## config.mk

```make
export PLATFORM = asap7
export DESIGN_NAME = serial_to_byte_sync_flat
export DESIGN_NICKNAME = d
export VERILOG_FILES = /design/src/rtl/serial_to_byte_sync_if.sv /design/src/rtl/serial_to_byte_sync.sv /design/src/flat_wrapper.sv
export SDC_FILE = /design/constraint.sdc
export NUM_CORES = 1
export LEC_CHECK = 0
export BUFFER_PORTS_ARGS = -buffer_cell BUFx2_ASAP7_75t_R
export CELL_PAD_IN_SITES_DETAIL_PLACEMENT = 0
export CELL_PAD_IN_SITES_GLOBAL_PLACEMENT = 1
export CORE_MARGIN = 1.2
export CORE_UTILIZATION = 30
export CORNER = TC
export CTS_CLUSTER_DIAMETER = 30
export DETAILED_ROUTE_END_ITERATION = 16
export PLACE_DENSITY_LB_ADDON = 0.15
export SLEW_MARGIN = 25
export SYNTH_ARGS = -nofsm -noshare
export SYNTH_HDL_FRONTEND = slang
export SYNTH_SLANG_ARGS = --single-unit
```

## constraint.sdc

```tcl
# times in ps, capacitances in fF
create_clock -name clk_32f -period 740 [get_ports clk_32f]
set_clock_uncertainty 20 [all_clocks]
set_input_delay 185 -clock clk_32f [delete_from_list [all_inputs] [get_ports clk_32f]]
set_output_delay 185 -clock clk_32f [all_outputs]
set_load 0.5 [all_outputs]
```

## src/rtl/serial_to_byte_sync_if.sv

```systemverilog
// Serial line / aligned byte bundle for the receive deserializer.
// The slave side is the deserializer; the master side drives the line.
interface serial_to_byte_sync_if;
    logic       data_in;
    logic [7:0] data_out;
    logic       valid_out;
    logic       active;

    modport slave (
        input  data_in,
        output data_out,
        output valid_out,
        output active
    );

    modport master (
        output data_in,
        input  data_out,
        input  valid_out,
        input  active
    );
endinterface

```

## src/rtl/serial_to_byte_sync.sv

```systemverilog
// Bit-serial deserializer with COM-based byte alignment and link lock.
// Optional stuck-line sync loss is enabled by defining SYNC_LOSS_EN.
module serial_to_byte_sync #(
    parameter logic [7:0] COM_CHAR   = 8'hBC,
    parameter int         SYNC_BC    = 4,
    parameter int         LOSS_LIMIT = 8
) (
    input  logic                  clk_32f,
    input  logic                  reset_L,
    serial_to_byte_sync_if.slave  bus
);

    typedef enum logic [1:0] {
        INIT   = 2'd0,
        SYNC   = 2'd1,
        ACTIVE = 2'd2
    } state_t;

    generate
        if (SYNC_BC < 2 || SYNC_BC > 15) begin : g_bad_sync_bc
            $error("SYNC_BC out of range 2..15");
        end
        if (LOSS_LIMIT < 2 || LOSS_LIMIT > 255) begin : g_bad_loss
            $error("LOSS_LIMIT out of range 2..255");
        end
    endgenerate

    state_t     state, state_n;
    logic [7:0] sreg, sreg_n;
    logic [2:0] bit_cnt, bit_cnt_n;
    logic [3:0] bc_count, bc_n;
    logic [7:0] data_q, data_n;
    logic       valid_q, valid_n;

    logic [7:0] window;
    logic       is_com;
    logic       boundary;
    logic [3:0] bc_inc;

    assign window   = {sreg[6:0], bus.data_in};
    assign is_com   = (window == COM_CHAR);
    assign boundary = (bit_cnt == 3'd7);
    assign bc_inc   = (bc_count >= 4'(SYNC_BC)) ? bc_count
                                                : bc_count + 4'd1;

`ifdef SYNC_LOSS_EN
    logic [7:0] loss_cnt, loss_n;
    logic       stuck;

    assign stuck = (window == 8'h00) || (window == 8'hFF);

    always_ff @(posedge clk_32f or negedge reset_L) begin
        if (!reset_L) loss_cnt <= '0;
        else          loss_cnt <= loss_n;
    end
`endif

    always_ff @(posedge clk_32f or negedge reset_L) begin
        if (!reset_L) begin
            state    <= INIT;
            sreg     <= '0;
            bit_cnt  <= '0;
            bc_count <= '0;
            data_q   <= '0;
            valid_q  <= 1'b0;
        end else begin
            state    <= state_n;
            sreg     <= sreg_n;
            bit_cnt  <= bit_cnt_n;
            bc_count <= bc_n;
            data_q   <= data_n;
            valid_q  <= valid_n;
        end
    end

    always_comb begin
        state_n   = state;
        sreg_n    = window;
        bit_cnt_n = bit_cnt + 3'd1;
        bc_n      = bc_count;
        data_n    = data_q;
        valid_n   = valid_q;
`ifdef SYNC_LOSS_EN
        loss_n    = loss_cnt;
`endif
        unique case (state)
            INIT: begin
                // Bit-granular hunt; a match defines the next boundary
                bit_cnt_n = '0;
                data_n    = '0;
                valid_n   = 1'b0;
                if (is_com) begin
                    bc_n    = 4'd1;
                    state_n = SYNC;
                end
            end
            SYNC: begin
                if (boundary) begin
                    if (is_com) begin
                        bc_n = bc_inc;
                        if (bc_inc == 4'(SYNC_BC)) state_n = ACTIVE;
                    end else begin
                        bc_n    = '0;
                        state_n = INIT;
                    end
                end
            end
            ACTIVE: begin
                if (boundary) begin
                    data_n  = window;
                    valid_n = !is_com;
`ifdef SYNC_LOSS_EN
                    if (stuck) begin
                        if (loss_cnt == 8'(LOSS_LIMIT - 1)) begin
                            state_n = INIT;
                            data_n  = '0;
                            valid_n = 1'b0;
                            bc_n    = '0;
                            loss_n  = '0;
                        end else begin
                            loss_n = loss_cnt + 8'd1;
                        end
                    end else begin
                        loss_n = '0;
                    end
`endif
                end
            end
            default: state_n = INIT;
        endcase
    end

    assign bus.data_out  = data_q;
    assign bus.valid_out = valid_q;
    assign bus.active    = (state == ACTIVE);

endmodule

```

## src/flat_wrapper.sv

```systemverilog
// flat-port wrapper written by rule: the top's interface ports become plain ports
module serial_to_byte_sync_flat 
#(
    parameter logic [7:0] COM_CHAR   = 8'hBC,
    parameter int         SYNC_BC    = 4,
    parameter int         LOSS_LIMIT = 8
)
  (clk_32f, reset_L, bus_data_in, bus_data_out, bus_valid_out, bus_active);
  serial_to_byte_sync_if bus_i ();
  input  logic clk_32f;
  input  logic reset_L;
  input wire logic [$bits(bus_i.data_in)-1:0] bus_data_in;
  output wire logic [$bits(bus_i.data_out)-1:0] bus_data_out;
  output wire logic [$bits(bus_i.valid_out)-1:0] bus_valid_out;
  output wire logic [$bits(bus_i.active)-1:0] bus_active;
  assign bus_i.data_in = bus_data_in;
  assign bus_data_out = bus_i.data_out;
  assign bus_valid_out = bus_i.valid_out;
  assign bus_active = bus_i.active;
  serial_to_byte_sync #(.COM_CHAR(COM_CHAR), .SYNC_BC(SYNC_BC), .LOSS_LIMIT(LOSS_LIMIT)) u_core (.clk_32f(clk_32f), .reset_L(reset_L), .bus(bus_i));
endmodule
```

==> impl_metrics.ini, run 1 <==
[run_status]
outcome = completed

[placed_design]
placed_area_um2 = 19.4
gp_congestion = 0.516
placedCellCount = 182
dpl.hpwl_um = 202
port_buffers = 12

[global_routing]
grt_pass1_wl_um = 467
track_usage_pct = 3.74
grt_max_degree = 26
grt_pass1_vias = 973
grt.overflow.total = 0

[layout]
antenna_cells = 0
final_cells = 186
nNetsFinal = 138
final_layout_size_suffix_gt1_share_pct = 21.6
fin_area_um2 = 19.7
area_growth_pct = 21.6

[power_and_ir_drop]
p_leak_nw = 11.9
power.density_nw_per_um2 = 2570
ir_drop_v = 0.000630
total_power_mw = 0.0506

[yosys]
synth-main-ff-cell = DFFASRHQNx1
synth_top_area_share_pct = 58.6
yosysTopAreaCell = DFFASRHQNx1
syn_inst = 97
synth-seq-cells = 25
avgSynthCellArea_um2 = 0.167
netlist_area_um2 = 16.2
ys_warn_count = 1
synth.distinct_cells = 28
synth_area_leaders = DFFASRHQNx1, OAI22x1, INVx1
async_flop_share_pct = 100
synth-seq-area-share_pct = 58.6

[worst_setup_path]
slowest_stage = DFFASRHQNx1
critPathBufInv = 2
cp.required_ps = 535
r2r_end = u_core.bc_count[1]$_DFFE_PN0P_
cp_max_fo = 10
r2r_slack_ps = 465
cp-end-kind = primary output
start_kind = flop
crit_chain = INVx1 > AND2x2 > BUFx2
cpPeakStageDelay_ps = 97
crit_type = reg2out
r2r-start = u_core.bc_count[0]$_DFFE_PN0P_
cp_top_family = flip-flops
r2r_cells = 5
arrival_ps = 231

[sta]
period_share_pct = 59.0
fin_crit_ps = 436
fmax_mhz = 2290
hold_violations = 0
slew_viol_final = 0
worstMarginPinSlew_ps = 114
setup_viol = 0
rsz0062_at_grt = false
slew_headroom_pct = 64.4
finalSetupTns_ps = 0

[route]
drtIter0Drc = 21
viasPerCell = 5.48
drt-total-wl_um = 276
remaining_drc_errors = 0
wl_per_cell_um = 1.48
vias = 1020
ant_nets = 0
drtPass1Iterations = 2

[clock_network]
cts_setup_buffers = 0
clk_latency_ps = 50
cts_tree = built
path_clk_slew_ps = 41
cts_root_buf = BUFx2
clock-sinks = 25
h-tree-depth = 1
clk_path_buf_depth = 2
hold_buffers = 0
cts_made_buffers = 3
cts_resized = 0

[floorplanning]
io-pin-count = 13
die_h_um = 9.74
row_count = 26
start_util_pct = 31.6
die_x_um = 9.74
dieArea_um2 = 94.9
core_area_um2 = 51.2

[min_path]
hp-class = reg2reg
hold-path-endpoint = u_core.sreg[3]$_DFF_PN0_
holdCritStartpoint = u_core.sreg[2]$_DFF_PN0_
min_path_cells = 1

[flow_run]
maxCapViolCount = 0
routing by layer:
layer / vias up / GRT usage, % / wire length (um)
M1: 375 / - / -
M2: 594 / 8.70 / 116
M3: 40 / 7.00 / 136
M4: 11 / 1.13 / 14
M5: 0 / 1.39 / 7
M6: 0 / 0 / 0
M7: - / 0 / 0
synthesized netlist by cell type, drive strengths merged (3+ instances only):
| cell type | instances |
|---|---|
| OAI22 | 9 |
| AND2 | 3 |
| NAND2 | 3 |
| OR3 | 3 |
| AND3 | 4 |
| OAI21 | 3 |
| DFFASRHQN | 25 |
| BUF | 3 |
| INV | 21 |
metrics by stage:
step / utilization, % / worst slack, ps / hold WS (ps)
after CTS: 38.5 / 302 / 35.0
after global routing: 38.5 / 291 / 37.7
after global placement: 37.9 / 358 / 36.9
after detailed placement: 37.9 / 356 / 37.5
after floorplan: - / 382 / 34.9
final: 38.5 / 304 / 33.3
how the worst max path moves through the flow:
stage | from | to | cells after the start
2_1_floorplan | bus_data_in | u_core.bc_count[1]$_DFFE_PN0P_ | 4
3_3_place_gp | bus_data_in | u_core.bc_count[1]$_DFFE_PN0P_ | 5
3_5_place_dp | bus_data_in | u_core.bc_count[1]$_DFFE_PN0P_ | 5
4_1_cts | u_core.state[1]$_DFFE_PN0P_ | bus_active | 3
5_1_grt | u_core.state[1]$_DFFE_PN0P_ | bus_active | 3
6_report | u_core.state[1]$_DFFE_PN0P_ | bus_active | 3
area by class of cell:
type	instances	area, um2
timing repair buffer	12	0.875
clock buffer	4	0.292
tie	25	1.09
sequential	25	9.48
fill	279	31.5
multi-input combinational	47	5.45
tap	52	1.52
inverter	21	0.977
logic make-up after synthesis:
logic type / share of synthesized area, %
other: 0.270
and+or+nand+nor: 13.7
DFF: 58.6
AOI/OAI and AO/OA: 18.0
buffers and inverters: 7.48
xor gates and xnor gates: 1.98
sequential cells by signal, summed over array words and instances (netlist names):
signal and cells:
u_core.bc_count 4, u_core.bit_cnt 3, u_core.bus.data_out 8, u_core.bus.valid_out 1, u_core.sreg 7, u_core.state 2
placed cells by master, fill, tap and decap left out:
master	synthesis	final
AND2x2	3	3
AND3x1	4	4
AND4x1	1	1
AND5x1	2	2
AO21x1	1	1
AO221x1	1	1
AOI21x1	2	2
AOI221x1	1	1
AOI22x1	1	1
BUFx2	2	16
DFFASRHQNx1	25	25
INVx1	19	19
INVx3	2	2
NAND2x1	3	3
NOR2x1	1	1
NOR3x1	1	1
OA211x2	2	2
OA21x2	2	2
OAI21x1	3	3
OAI22x1	9	9
OR2x2	2	2
OR3x1	3	3
OR4x1	2	2
OR5x1	1	1
TIEHIx1	1	25
XNOR2x2	1	1
XOR2x2	1	1
power by group:
part	switching [mW]	internal, mW
sequential	0.00155	0.0261
combinational	0.00416	0.00157
clock	0.0116	0.00554
total	0.0173	0.0332
Power figures use the tool's default switching activity.
==> inputs of run 2 (changes only) <==
ABC_AREA = 1   (was default)
clock period = 354 ps   (was 740 ps; I/O delays follow)
==> run 2 against run 1 <==
Net effect: combinational power rose to 11 times the previous value; highest routed layer unchanged; global-route usage up 0.11 points; critical path depth unchanged; clock-buffer cell count down 1; sequential share of layout area down 5.6 points; flip-flop and latch count unchanged; sequential power rose to 2.6 times the previous value; clock power up 120%; routed wire length up 9.1%; largest power group unchanged.
==> impl_metrics.ini, run 2 <==
[floorplanning]
die_x_um = 10.2
row_count = 28
core_area_um2 = 58.8
io-pin-count = 13
start_util_pct = 31.3
dieArea_um2 = 105
die_h_um = 10.2

[power_and_ir_drop]
power.density_nw_per_um2 = 7650
switching_share_pct = 45.3
p_leak_nw = 14.7
ir_drop_v = 0.00189
clkPwrFrac_pct = 22.1
power_frac_comb_pct = 36.3
p_sw_mw = 0.0772
total_power_mw = 0.171
p_int_mw = 0.0934
pwr-share-seq_pct = 41.6

[worst_setup_path]
cp-end-kind = primary output
cp_max_fo = 4
crit_type = reg2out
start_kind = flop
arrival_ps = 209
cp.required_ps = 246
r2r_slack_ps = 85

[yosys]
netlist_area_um2 = 18.4
synth_top_area_share_pct = 51.5
ys_warn_count = 1
yosysTopAreaCell = DFFASRHQNx1
syn_inst = 121
synth_common_cells = DFFASRHQNx1, INVx1, NAND2x1
synth-main-ff-cell = DFFASRHQNx1
synth-seq-area-share_pct = 51.5
synth-seq-cells = 25
async_flop_share_pct = 100
avgSynthCellArea_um2 = 0.152
synth.distinct_cells = 24
synth_area_leaders = DFFASRHQNx1, AO22x2, NAND2x1
synth.most_common_cell = DFFASRHQNx1

[route]
ant_nets = 0
remaining_drc_errors = 0
vias = 1099
drtIter0Drc = 27
drt-total-wl_um = 301
drtPass1Iterations = 3
wl_per_cell_um = 1.39
viasPerCell = 5.06

[clock_network]
clk_path_buf_depth = 2
cts_setup_buffers = 0
clk_latency_ps = 53
cts_made_buffers = 3
cts_root_buf = BUFx2
cts_tree = built
clock-sinks = 25
hold_buffers = 0
cts_resized = 0
path_clk_slew_ps = 48
h-tree-depth = 1

[sta]
hold_violations = 0
slew_viol_final = 0
finalSetupTns_ps = 0
fin_crit_ps = 318
rsz0062_at_grt = false
worstMarginPinSlew_ps = 114
setup_viol = 0
fmax_mhz = 3150
slew_headroom_pct = 64.5
period_share_pct = 89.8

[flow_run]
maxCapViolCount = 0

[placed_design]
gp_congestion = 0.497
placed_area_um2 = 22.0
port_buffers = 12
dpl.hpwl_um = 226
placedCellCount = 213

[layout]
antenna_cells = 0
area_growth_pct = 21.0
final_layout_size_suffix_gt1_share_pct = 28.6
fin_area_um2 = 22.3
final_cells = 217
post-route-util_pct = 37.9
largest_reg_flops = 8
nNetsFinal = 165
final_cell_mix = DFFASRHQNx1, TIEHIx1, INVx1

[run_status]
outcome = completed

[global_routing]
grt_pass1_wl_um = 495
track_usage_pct = 3.85
grt.overflow.total = 0
grt_pass1_vias = 1073
grt_max_degree = 26

[min_path]
hp-class = in2reg
## run 2: cells by family (layout without fill, tap and decap cells)
| kind of cell | Yosys count | in the layout | share of synthesized area (%) |
|---|---|---|---|
| flip-flops | 25 | 25 | 51.5 |
| buffers and inverters | 30 | 46 | 8.08 |
| XOR/XNOR | 2 | 2 | 1.74 |
| AO/OA/AOI/OAI | 21 | 21 | 14.2 |
| other | 1 | 25 | 0.238 |
| AND/OR/NAND/NOR | 42 | 42 | 24.3 |
## run 2: worst paths after layout
check | from | end | depth (start not counted)
max | u_core.state[0]$_DFFE_PN0P_ | bus_active | 3
min | bus_data_in | u_core.sreg[0]$_DFF_PN0_ | 1
max reg2reg | u_core.state[1]$_DFFE_PN0P_ | u_core.state[1]$_DFFE_PN0P_ | 7
min reg2reg | u_core.sreg[1]$_DFF_PN0_ | u_core.sreg[2]$_DFF_PN0_ | 1
max in group asynchronous | reset_L | u_core.bit_cnt[2]$_DFF_PN0_ | 1
min in group asynchronous | reset_L | u_core.sreg[5]$_DFF_PN0_ | 1
## run 2: power by group through the flow
stage                     Combinational [mW]  Sequential, mW  Clock [mW]
after floorplan                       0.0538          0.0722           0
after global placement                0.0624          0.0732           0
after detailed placement              0.0625          0.0733           0
after CTS                             0.0626          0.0712      0.0389
after global routing                  0.0658          0.0718      0.0410
final                                 0.0619          0.0710      0.0377
## run 2: stage by stage
stage | setup WS (ps) | hold slack (ps)
after floorplan | 105 | 34.4
after global placement | 68.5 | 35.4
after detailed placement | 67.3 | 37.2
after CTS | 32.7 | 15.2
after global routing | 23.8 | 13.3
final | 36.0 | 16.5
## run 2: area by class of cell
cell class,instances,area (um2)
Tap cell,56,1.63
Multi-Input combinational cell,65,7.41
Sequential cell,25,9.48
Inverter,30,1.49
Clock buffer,3,0.219
Tie cell,25,1.09
Fill cell,316,36.5
Timing Repair Buffer,12,0.875
Clock inverter,1,0.0875
## run 2: layer usage
layer	up-vias	GRT usage [%]	share of wire [%]	wire, um
M3	33	7.93	50	151
M7	-	0	0	0
M5	0	1.20	3.0	9
M4	12	1.31	5.6	17
M2	629	8.23	41	123
M6	0	0	0	0
M1	425	-	-	-
## run 2: worst max-delay path, stage by stage (launching register included)
cell	delay, ps
DFFASRHQNx1	87
INVx2	24
NOR2x1	19
BUFx2	26
==> inputs of run 3 (changes only) <==
BUFFER_PORTS_ARGS = -buffer_cell BUFx4_ASAP7_75t_R   (was -buffer_cell BUFx2_ASAP7_75t_R)
==> run 3 against run 2 <==
Net effect: routed wire length is 0.66% lower; first-iteration DRC count down 15%; die area stayed put; global-route usage is essentially flat; critical path depth stayed put; final cell count did not move; sequential power is essentially flat; non-clock buffer count unchanged; setup slack got worse by 3.6 ps; utilization is 0.60 points higher; clock-buffer cell count unchanged; register-to-register slack better by 3 ps.
==> impl_metrics.ini, run 3 (same netlist as run 2, synthesis figures left out) <==
[run_status]
outcome = completed

[sta]
finalSetupTns_ps = 0
fin_crit_ps = 322
slew_headroom_pct = 77.5
worstMarginPinSlew_ps = 71.9
hold_violations = 0
rsz0062_at_grt = false
period_share_pct = 90.8
setup_ws_ps = 32.4
fmax_mhz = 3110
slew_viol_final = 0
setup_viol = 0

[clock_network]
clk_path_buf_depth = 2
cts_tree = built
clk_latency_ps = 52
clock-sinks = 25
hold_buffers = 0
cts_setup_buffers = 0
h-tree-depth = 1
cts_root_buf = BUFx2
path_clk_slew_ps = 45
cts_made_buffers = 3
cts_resized = 0

[floorplanning]
row_count = 28
die_h_um = 10.2
start_util_pct = 31.3
core_area_um2 = 58.8
io-pin-count = 13
die_x_um = 10.2
dieArea_um2 = 105

[power_and_ir_drop]
p_int_mw = 0.0945
p_leak_nw = 15.8
p_sw_mw = 0.0768
clkPwrFrac_pct = 21.8
pwr-share-seq_pct = 41.4
switching_share_pct = 44.8
total_power_mw = 0.171
power_frac_comb_pct = 36.8
power.density_nw_per_um2 = 7570
ir_drop_v = 0.00219

[route]
drt-total-wl_um = 299
vias = 1087
wl_per_cell_um = 1.38
remaining_drc_errors = 0
drtIter0Drc = 23
ant_nets = 0
drtPass1Iterations = 2
viasPerCell = 5.01

[worst_setup_path]
slowest_stage = DFFASRHQNx1
cp-end-kind = primary output
crit_chain = INVx2 > NOR2x1 > BUFx4
start_kind = flop
crit_type = reg2out
cpPeakStageDelay_ps = 86
cp_max_fo = 4
arrival_ps = 213
cp.required_ps = 246
r2r_cells = 7

[layout]
nNetsFinal = 165
antenna_cells = 0
fill_cells = 307
area_growth_pct = 22.9
post-route-util_pct = 38.5
largest_reg_flops = 8
final_cell_mix = DFFASRHQNx1, TIEHIx1, INVx1
final_layout_size_suffix_gt1_share_pct = 28.6
final_cells = 217

[flow_run]
maxCapViolCount = 0

[placed_design]
dp_worst_setup_slack_ps = 66.3
port_buffers = 12
placedCellCount = 213
gp_congestion = 0.491
dpl.hpwl_um = 227

[global_routing]
track_usage_pct = 3.88
grt.overflow.total = 0
grt_max_degree = 26
grt_pass1_wl_um = 499
grt_pass1_vias = 1091

[min_path]
hp-class = in2async
[run 3: area by class of cell]
| cell class | instances | area [um2] | area share [%] |
|---|---|---|---|
| clock buffer | 3 | 0.219 | 0.966 |
| tie | 25 | 1.09 | 4.83 |
| timing repair buffer | 12 | 1.22 | 5.41 |
| tap | 56 | 1.63 | 7.22 |
| sequential | 25 | 9.48 | 41.9 |
| inverter | 30 | 1.49 | 6.57 |
| clock inverter | 1 | 0.0875 | 0.387 |
| multi-input combinational | 65 | 7.41 | 32.7 |
[run 3: critical path: cells and delay by family (launching register included)]
family	cells	cell delay, ps
buffers and inverters	2	57
AND/OR/NAND/NOR	1	19
flip-flops	1	86
[run 3: path summary, 6_finish.rpt]
path | slack (ps) | end | start
setup reg to reg | 88 | u_core.state[1]$_DFFE_PN0P_ | u_core.state[1]$_DFFE_PN0P_
setup / recovery | 32 | bus_active | u_core.state[0]$_DFFE_PN0P_
max in group asynchronous | 269 | u_core.bit_cnt[2]$_DFF_PN0_ | reset_L
hold / removal | 16 | u_core.bc_count[2]$_DFFE_PN0P_ | reset_L
min in group clk_32f | 20 | u_core.sreg[0]$_DFF_PN0_ | bus_data_in
hold reg to reg | 33 | u_core.sreg[2]$_DFF_PN0_ | u_core.sreg[1]$_DFF_PN0_
[run 3: stage by stage]
| stage | hold WS (ps) | instance area (um2) |
|---|---|---|
| final | 15.6 | 22.6 |
| after global placement | 35.5 | 22.3 |
| after floorplan | 34.4 | 19.5 |
| after global routing | 15.6 | 22.6 |
| after CTS | 17.4 | 22.6 |
| after detailed placement | 35.9 | 22.3 |
[run 3: power groups by stage]
stage / registers [mW] / clock network, mW / logic (mW)
floorplan: 0.0722 / 0 / 0.0538
global placement: 0.0732 / 0 / 0.0635
detailed placement: 0.0735 / 0 / 0.0638
CTS: 0.0713 / 0.0388 / 0.0639
global route: 0.0717 / 0.0410 / 0.0677
finish: 0.0710 / 0.0374 / 0.0630
[run 3: layer usage]
metal	vias to the layer above	routed length, um	track usage (%)
M5	0	8	1.16
M3	20	153	7.72
M1	425	-	-
M6	0	0	0
M4	12	12	1.35
M7	-	0	0
M2	630	124	8.64
